File: src/rtl/icache_pkg.sv
// Shared types for the direct-mapped instruction cache: FSM states and
// address-field widths at the default geometry (16 lines x 4 words).
package icache_pkg;

  typedef enum logic {
    IDLE   = 1'b0,
    REFILL = 1'b1
  } state_t;

  localparam int DEF_LINES = 16;
  localparam int DEF_WORDS = 4;
  localparam int OFF_W     = $clog2(DEF_WORDS);
  localparam int IDX_W     = $clog2(DEF_LINES);
  localparam int TAG_W     = 32 - IDX_W - OFF_W - 2;

  typedef logic [TAG_W-1:0] tag_t;
  typedef logic [IDX_W-1:0] idx_t;
  typedef logic [OFF_W-1:0] off_t;

endpackage

File: src/rtl/icache_line_store.sv
// Data, tag and valid storage for the instruction cache: one async read
// port, one write port used by refill, and a bulk valid clear.
module icache_line_store
  import icache_pkg::*;
#(
  parameter int LINES = 16,
  parameter int WORDS = 4,
  parameter int TAGW  = 24
) (
  input  logic                     clk,
  input  logic                     reset,
  input  logic [$clog2(LINES)-1:0] rdIdx,
  input  logic [$clog2(WORDS)-1:0] rdOff,
  output logic [31:0]              rdData,
  output logic [TAGW-1:0]          rdTag,
  output logic                     rdValid,
  input  logic                     dataWe,
  input  logic [$clog2(LINES)-1:0] wrIdx,
  input  logic [$clog2(WORDS)-1:0] wrOff,
  input  logic [31:0]              wrData,
  input  logic                     lineWe,
  input  logic                     lineValid,
  input  logic [TAGW-1:0]          lineTag,
  input  logic                     lineClr,
  input  logic [$clog2(LINES)-1:0] clrIdx,
  input  logic                     invAll
);

  logic [31:0]     dataArr [LINES][WORDS];
  logic [TAGW-1:0] tagArr  [LINES];
  logic [LINES-1:0] validBits;

  assign rdData  = dataArr[rdIdx][rdOff];
  assign rdTag   = tagArr[rdIdx];
  assign rdValid = validBits[rdIdx];

  // Data and tags are never reset; only the valid bits gate a hit.
  always_ff @(posedge clk) begin
    if (dataWe) begin
      dataArr[wrIdx][wrOff] <= wrData;
    end
    if (lineWe) begin
      tagArr[wrIdx] <= lineTag;
    end
  end

  // A bulk invalidate wins over a line completing in the same cycle, so an
  // invalidate arriving with the final refill word still leaves the line dead.
  always_ff @(posedge clk) begin
    if (reset) begin
      validBits <= '0;
    end else if (invAll) begin
      validBits <= '0;
    end else if (lineWe) begin
      validBits[wrIdx] <= lineValid;
    end else if (lineClr) begin
      validBits[clrIdx] <= 1'b0;
    end
  end

endmodule

File: src/rtl/icache_dm.sv
// Direct-mapped read-only instruction cache with word-serial line refill.
// Define ICACHE_STATS_EN to add the hit_count/miss_count ports.
module icache_dm
  import icache_pkg::*;
#(
  parameter int LINES = 16,
  parameter int WORDS = 4
) (
  input  logic        clk,
  input  logic        reset,
  input  logic [31:0] pc_imem,
  output logic [31:0] imem_instn,
  output logic        imem_stall,
  input  logic        icache_inv,
  output logic        mem_req,
  output logic [31:0] mem_addr,
  input  logic        mem_ack,
  input  logic [31:0] mem_rdata
`ifdef ICACHE_STATS_EN
  ,
  output logic [31:0] hit_count,
  output logic [31:0] miss_count
`endif
);

  localparam int OFFW = $clog2(WORDS);
  localparam int IDXW = $clog2(LINES);
  localparam int TAGW = 32 - IDXW - OFFW - 2;

  state_t          state;
  logic [TAGW-1:0] pcTag;
  logic [TAGW-1:0] missTag;
  logic [TAGW-1:0] rdTag;
  logic [IDXW-1:0] pcIdx;
  logic [IDXW-1:0] missIdx;
  logic [OFFW-1:0] pcOff;
  logic [OFFW-1:0] wordCnt;
  logic            rdValid;
  logic            hit;
  logic            startRefill;
  logic            memReq;
  logic            abort;
  logic            dataWe;
  logic            lastAck;
  logic            unusedPcBits;

  assign pcOff        = pc_imem[OFFW+1:2];
  assign pcIdx        = pc_imem[IDXW+OFFW+1:OFFW+2];
  assign pcTag        = pc_imem[31:IDXW+OFFW+2];
  assign unusedPcBits = ^pc_imem[1:0];

  assign hit         = rdValid && (rdTag == pcTag) && (state == IDLE);
  assign imem_stall  = ~hit;
  assign startRefill = (state == IDLE) && !hit && !icache_inv;
  assign dataWe      = memReq && mem_ack;
  assign lastAck     = dataWe && (wordCnt == OFFW'(WORDS - 1));

  assign mem_req  = memReq;
  assign mem_addr = {missTag, missIdx, wordCnt, 2'b00};

  // Refill writes go to the latched miss line; the entry clear targets the
  // line currently being fetched, which is the same line one cycle earlier.
  icache_line_store #(
    .LINES(LINES),
    .WORDS(WORDS),
    .TAGW (TAGW)
  ) lineStore (
    .clk      (clk),
    .reset    (reset),
    .rdIdx    (pcIdx),
    .rdOff    (pcOff),
    .rdData   (imem_instn),
    .rdTag    (rdTag),
    .rdValid  (rdValid),
    .dataWe   (dataWe),
    .wrIdx    (missIdx),
    .wrOff    (wordCnt),
    .wrData   (mem_rdata),
    .lineWe   (lastAck),
    .lineValid(~abort),
    .lineTag  (missTag),
    .lineClr  (startRefill),
    .clrIdx   (pcIdx),
    .invAll   (icache_inv)
  );

  // An invalidate during refill cannot cancel the bus transfer, so it is
  // remembered in abort and the finished line is simply left invalid.
  always_ff @(posedge clk) begin
    if (reset) begin
      state   <= IDLE;
      memReq  <= 1'b0;
      wordCnt <= '0;
      missTag <= '0;
      missIdx <= '0;
      abort   <= 1'b0;
    end else begin
      case (state)
        IDLE: begin
          if (startRefill) begin
            missTag <= pcTag;
            missIdx <= pcIdx;
            wordCnt <= '0;
            abort   <= 1'b0;
            memReq  <= 1'b1;
            state   <= REFILL;
          end
        end
        REFILL: begin
          if (icache_inv) begin
            abort <= 1'b1;
          end
          if (mem_ack) begin
            wordCnt <= wordCnt + 1'b1;
            if (lastAck) begin
              memReq <= 1'b0;
              state  <= IDLE;
            end
          end
        end
      endcase
    end
  end

`ifdef ICACHE_STATS_EN
  always_ff @(posedge clk) begin
    if (reset) begin
      hit_count  <= '0;
      miss_count <= '0;
    end else begin
      if (hit) begin
        hit_count <= hit_count + 32'd1;
      end
      if (startRefill) begin
        miss_count <= miss_count + 32'd1;
      end
    end
  end
`endif

endmodule

File: config.mk
export PLATFORM = ihp-sg13g2
export DESIGN_NAME = icache_dm
export DESIGN_NICKNAME = d
export VERILOG_FILES = /design/src/rtl/icache_pkg.sv /design/src/rtl/icache_line_store.sv /design/src/rtl/icache_dm.sv
export SDC_FILE = /design/constraint.sdc
export NUM_CORES = 2
export LEC_CHECK = 0
export ABC_AREA = 1
export BUFFER_PORTS_ARGS = -buffer_cell sg13g2_buf_2
export CELL_PAD_IN_SITES_DETAIL_PLACEMENT = 1
export CELL_PAD_IN_SITES_GLOBAL_PLACEMENT = 2
export CORE_MARGIN = 25
export CORE_UTILIZATION = 30
export DETAILED_ROUTE_END_ITERATION = 10
export PLACE_DENSITY_LB_ADDON = 0.3
export RECOVER_POWER = 25
export SYNTH_ARGS = -nofsm -noshare
export SYNTH_HDL_FRONTEND = slang
export SYNTH_SLANG_ARGS = --single-unit
File: constraint.sdc
create_clock -name clk -period 2.26 [get_ports clk]
set_input_delay 0.452 -clock clk [delete_from_list [all_inputs] [get_ports clk]]
set_output_delay 0.452 -clock clk [all_outputs]
set_load 0.02 [all_outputs]
* Word level (Yosys, flattened, before mapping) *
Memory sizes are Yosys's and may differ from the RTL's.
Index checks and enable logic that the tools add are counted.

operators by class
  add/subtract/negate cells = 1
  multiplexer cells = 32
  reductions and logical operators = 17
  magnitude comparators = 7
  equal/unequal tests = 6
  bitwise logic cells = 7

operators by type and width
  operator                                                            count
  two-way mux 128 bit                                                 1
  two-way mux 32 bit                                                  3
  binary-select mux 32 bit (select 2 bit)                             1
  demux 32 bit (select 2 bit)                                         1
  two-way mux 16 bit                                                  2
  equality test 24 bit                                                1
  bitwise AND 16 bit                                                  1
  bitwise mux 16 bit                                                  1
  inverter 16 bit                                                     1
  two-way mux 1 bit                                                   14
  < comparator 4 x 5 -> 1 bit (second input constant)                 2
  logical AND 1 bit                                                   9
  demux 1 bit (select 4 bit)                                          2
  greater-or-equal comparator 4 x 1 -> 1 bit (second input constant)  2
  greater-or-equal comparator 3 bit (second input constant)           2
  inverter 2 -> 3 bit                                                 2
  case mux 1 bit (2 select lines)                                     3
  AND reduction 2 bit                                                 3
  binary-select mux 1 bit (select 4 bit)                              1
  two-way mux 2 bit                                                   2
  inequality test 2 x 1 -> 1 bit (second input constant)              2
  inequality test 2 bit (second input constant)                       2
  case mux 2 bit (2 select lines)                                     1
  < comparator 3 x 1 -> 1 bit (second input constant)                 1
  7 further kinds                                                     10

word-level totals
  memories kept = 2
  logic and storage cells = 79
  RAM bits = 2432
  output and inout bits = 66
  flip-flop bits (word level) = 49

memories
  memory             words  bits a word  read ports  clocked after Yosys merged registers in  write ports  line                     text
  lineStore.dataArr  16     128          1           0                                        1            icache_line_store.sv:29  logic [31:0] dataArr [LINES][WORDS];
  lineStore.tagArr   16     24           1           0                                        1            icache_line_store.sv:30  logic [TAGW-1:0] tagArr [LINES];

* Longest topological paths before layout *
  depth in word-level cells = 9
  mapped depth = 26
  gate-level depth less buffers = 19

* Cells and area by module *
A second synthesis with hierarchy kept.

unflattened totals
  cell total of the unflattened synthesis = 14539
  area total of the unflattened synthesis = 236442.9 um^2

by module, submodules not included
  module             area each (um^2)  cells an instance  instances
  icache_line_store  232527.5          14248              1
  icache_dm          3915.5            291                1

* Worst setup path before layout *
Ideal clock, no wire load.

  path type = input to output
  from = input port pc_imem[4]
  to = output port imem_instn[18]
  arrival = 1.732 ns
  path buffers = 8
  cell stages on the path = 15
  path slack = 0.076 ns
  cell sequence = buf_16 inv_8 buf_16 nor2_2 buf_8 buf_16 buf_16 buf_2 buf_1 buf_2 a22oi_1 a21oi_1 nor3_1 a221oi_1 a21o_1

between the ends
  longest elaborated chain between the ends = 4

ends and longest elaborated chain
  element                                                 line                     text
  start, declared                                         icache_dm.sv:11          input logic [31:0] pc_imem,
  memory read (16 x 128 bit)                              --
  binary-select mux 32 bit (select 2 bit)                 icache_line_store.sv:33  assign rdData = dataArr[rdIdx][rdOff];
  two-way mux 32 bit (not written as such) (2 in series)  icache_line_store.sv:33
  end, declared                                           icache_dm.sv:12          output logic [31:0] imem_instn,

No other way between the ends. The select of a mux whose other input is x is not followed.

* Final worst setup path *
  from = input port pc_imem[5]
  to = output port imem_instn[23]

Same word-level chain as after synthesis.

==> flow_summary_export.csv <==
group,metric,value,unit
status,outcome,"finished, violations left",
status,violations,"fanout limit, setup timing",
final_layout,fillCellCount,46050,
detailed_routing,ant_nets,0,
yosys,syn_inst,11840,
setup_path,worstPathCellList,"buf_16 > inv_8 > nor2_2 > buf_16 > buf_8 > buf_16 > buf_16 > buf_16 > buf_16 > buf_8 > buf_8 > buf_2 > a22oi_1 > nand2_1 > a22oi_1 > nand4_1 > nand3_1 > o21ai_1 > buf_16",
sta,drv_slew,0,
floorplanning,rows,217,
sta,hold_viol,0,
floorplanning,die_h,875.1,um
final_layout,regArea,121500,um2
placement,dpl.cell_count,15780,
global_routing,track_usage,9.917,%
flow_run,cap_violations,0,
power_and_ir_drop,leakage,25.97,uW
power_and_ir_drop,ir_worst_vdd,32.81,mV
cts,clkTransAtPathRegs,0.02,ns
cts,cts_root_buffer,"buf_16",
final_layout,multi_input_area,70870,um2
detailed_routing,via_per_inst,5.862,
final_layout,syn_to_final_growth,30.42,%
power_and_ir_drop,powerDensity,403.7,nW/um2
setup_path,r2r_cells,10,
placement,io_buffers,129,
cts,h-tree-depth,6,
cts,cts_buffers,380,
sta,finalWorstSetupSlack,-0.6857,ns
floorplanning,dieArea,765700,um2
setup_path,crit_top_cell,"buf_16",
placement,hpwlAfterDp,475.4,mm
cts,clock_latency,0.51,ns
setup_path,criticalPathCategory,"in -> out",
global_routing,grt_pass1_vias,101800,
detailed_routing,drc,0,
setup_path,crit_arrival,2.49,ns
setup_path,cp_slowest_cell,"o21ai_1",
sta,fin_hold_ws,0.2102,ns
placement,gp_congestion,0.4922,
floorplanning,die_x,875.1,um
sta,clock-skew-final,0.01595,ns
worst_hold_path,hold_path_class,"in -> reg",
detailed_routing,wire_per_inst,37.62,um
cts,numClockSinks,2481,
yosys,synthDistinctLibCells,32,
setup_path,cp-start-kind,"primary input",
yosys,syn_area_per_cell,17.24,um2
sta,max_slew_margin,73.71,%
setup_path,critPathMaxFanout,8,
power_and_ir_drop,p_total,107500,uW
cts,clockBufferDepth,4,
sta,drv_fanout,5,
floorplanning,tapCellCount,0,
detailed_routing,wirelength,612.1,mm
sta,min_period,2.946,ns
setup_path,endpoint_kind,"output pin",
floorplanning,io_pins,134,
yosys,synth_seq_cells,2481,
detailed_routing,vias,95370,
sta,fin_crit_sh,130.3,%
cts,cts_tree,"built",
final_layout,final_nets,16320,
global_routing,grt_pass1_wl,859.7,mm
global_routing,antenna_found_initial,18,
sta,finalSetupViolCount,93,
yosys,syn_area,204200,um2
global_routing,grt_max_degree,17,
global_routing,overflow,0,
setup_path,critPathRequiredTime,1.81,ns
sta,tightest_slew,0.6593,ns
floorplanning,core-area,676000,um2
floorplanning,initial_core_util,30.21,%
sta,rsz0062_at_grt,"yes",
detailed_routing,first_iter_violations,4319,
final_layout,finalNonFillerCells,16270,
placement,dpl_worst_slack,-1.221,ns
setup_path,slowest_delay,0.34,ns
yosys,ys_seq_area_share,59.53,%
worst_hold_path,hold_depth,3,
sta,max_freq,339.5,MHz
final_layout,drive_gt1_share,14.98,%
detailed_routing,first_pass_iters,5,
yosys,yosys_warnings,1,
cell usage after synthesis:
cell type,number,area share [%]
inv_4,3,0.016
tiehi,1,0.0036
a22oi_1,1153,6.1
nand2_1,3087,11
tielo,1,0.0036
xnor2_1,1,0.0071
nor2_1,112,0.40
o21ai_1,2515,11
nor2b_1,5,0.022
nand2_2,232,1.2
buf_8,28,0.32
xor2_1,1,0.0071
nor2_2,174,0.93
nor2b_2,18,0.11
a21oi_1,267,1.2
buf_16,31,0.69
buf_4,37,0.26
nand3_1,164,0.73
inv_2,2,0.0071
nor4_1,46,0.25
a21o_1,92,0.57
nand3b_1,9,0.056
inv_1,152,0.41
inv_8,1,0.0089
dfrbpq_1,2481,60
nand2b_2,1,0.0071
nand4_1,41,0.22
a221oi_1,6,0.043
nand2b_1,40,0.18
buf_1,614,2.2
buf_2,508,2.3
nor3_1,21,0.093
registers in the layout (all words and copies together) (netlist names), 2 cells and up:
signal,cells
lineStore.validBits,16
lineStore.tagArr,384
missTag,24
wordCnt,2
lineStore.dataArr,2048
missIdx,4
path summary, 6_finish.rpt:
kind / startpoint / endpoint / slack [ns]
max: pc_imem[5] / imem_instn[23] / -0.69
min: pc_imem[25] / missTag[17]$_SDFFE_PP0P_ / 0.21
max reg2reg: mem_req$_SDFFE_PP0P_ / lineStore.dataArr[11][30]$_DFFE_PP_ / -0.04
min reg2reg: lineStore.tagArr[13][12]$_DFFE_PP_ / lineStore.tagArr[13][12]$_DFFE_PP_ / 0.29
cells by family after synthesis:
logic type,after synthesis,synth area share (%)
other,2,0.007109
flip-flops,2481,59.53
AO/OA/AOI/OAI,4033,19.10
XOR/XNOR,2,0.01422
buffers and inverters,1376,6.152
AND/OR/NAND/NOR,3950,15.20
cell type report:
type                    count  share of cell area [%]
repair buffers           2765                   14.00
tie cells                2483                   6.766
diodes                      5                 0.01022
clock buffers             390                   6.642
multi-input cells        7985                   26.61
inverters                 158                  0.3413
clock inverters             1                0.002044
flip-flops and latches   2481                   45.63
cell usage in the layout, fill, tap and decap left out, types with 38 or more instances in the layout:
cell type,Yosys,routed
a22oi_1,1153,1153
a21o_1,92,90
nor2_1,112,94
buf_4,37,352
buf_8,28,416
buf_16,31,567
a21oi_1,267,229
dfrbpq_1,2481,2481
nor2_2,174,192
nand2_1,3087,3049
nand4_1,41,41
tiehi,1,2481
nand3_1,164,164
o21ai_1,2515,2515
buf_1,614,1267
buf_2,508,536
a21oi_2,0,38
inv_1,152,152
nand2_2,232,270
power breakdown:
part / switching (uW) / internal (uW) / total, uW
Combinational: 3590 / 2270 / 5860
Sequential: 628 / 61800 / 62500
Clock: 14100 / 25100 / 39200
Total: 18300 / 89200 / 108000
per-stage QoR:
step	cell area [um2]	utilization (%)	setup TNS [ns]
2_1_floorplan	222200	-	0
3_3_place_gp	245800	36.37	-52.88
3_5_place_dp	245900	36.37	-57.40
4_1_cts	267300	39.55	-17.79
5_1_grt	266300	39.40	-35.11
6_report	266300	39.40	-20.94
routing by layer:
metal | vias to the layer above | GRT usage, % | wire length [um]
Metal1 | 49150 | - | -
Metal2 | 45170 | 22.52 | 309800
Metal3 | 1042 | 17.45 | 292200
Metal5 | - | 0.01655 | 399
Metal4 | 10 | 0.07286 | 9667
critical path: cells and delay by family:
kind	cells	cell delay, ns
AND/OR/NAND/NOR	4	0.44
buffers and inverters	12	1.05
AO/OA/AOI/OAI	3	0.54
what timing repair did:
action,4_1_cts,5_1_grt
setup endpoints to repair,46,78
resized for setup,343,176
endpoints found under the hold margin,18,0
pin swaps,131,147
hold buffers,16,0
setup buffers,78,42
Note: power is estimated with default switching activity, not from simulation.
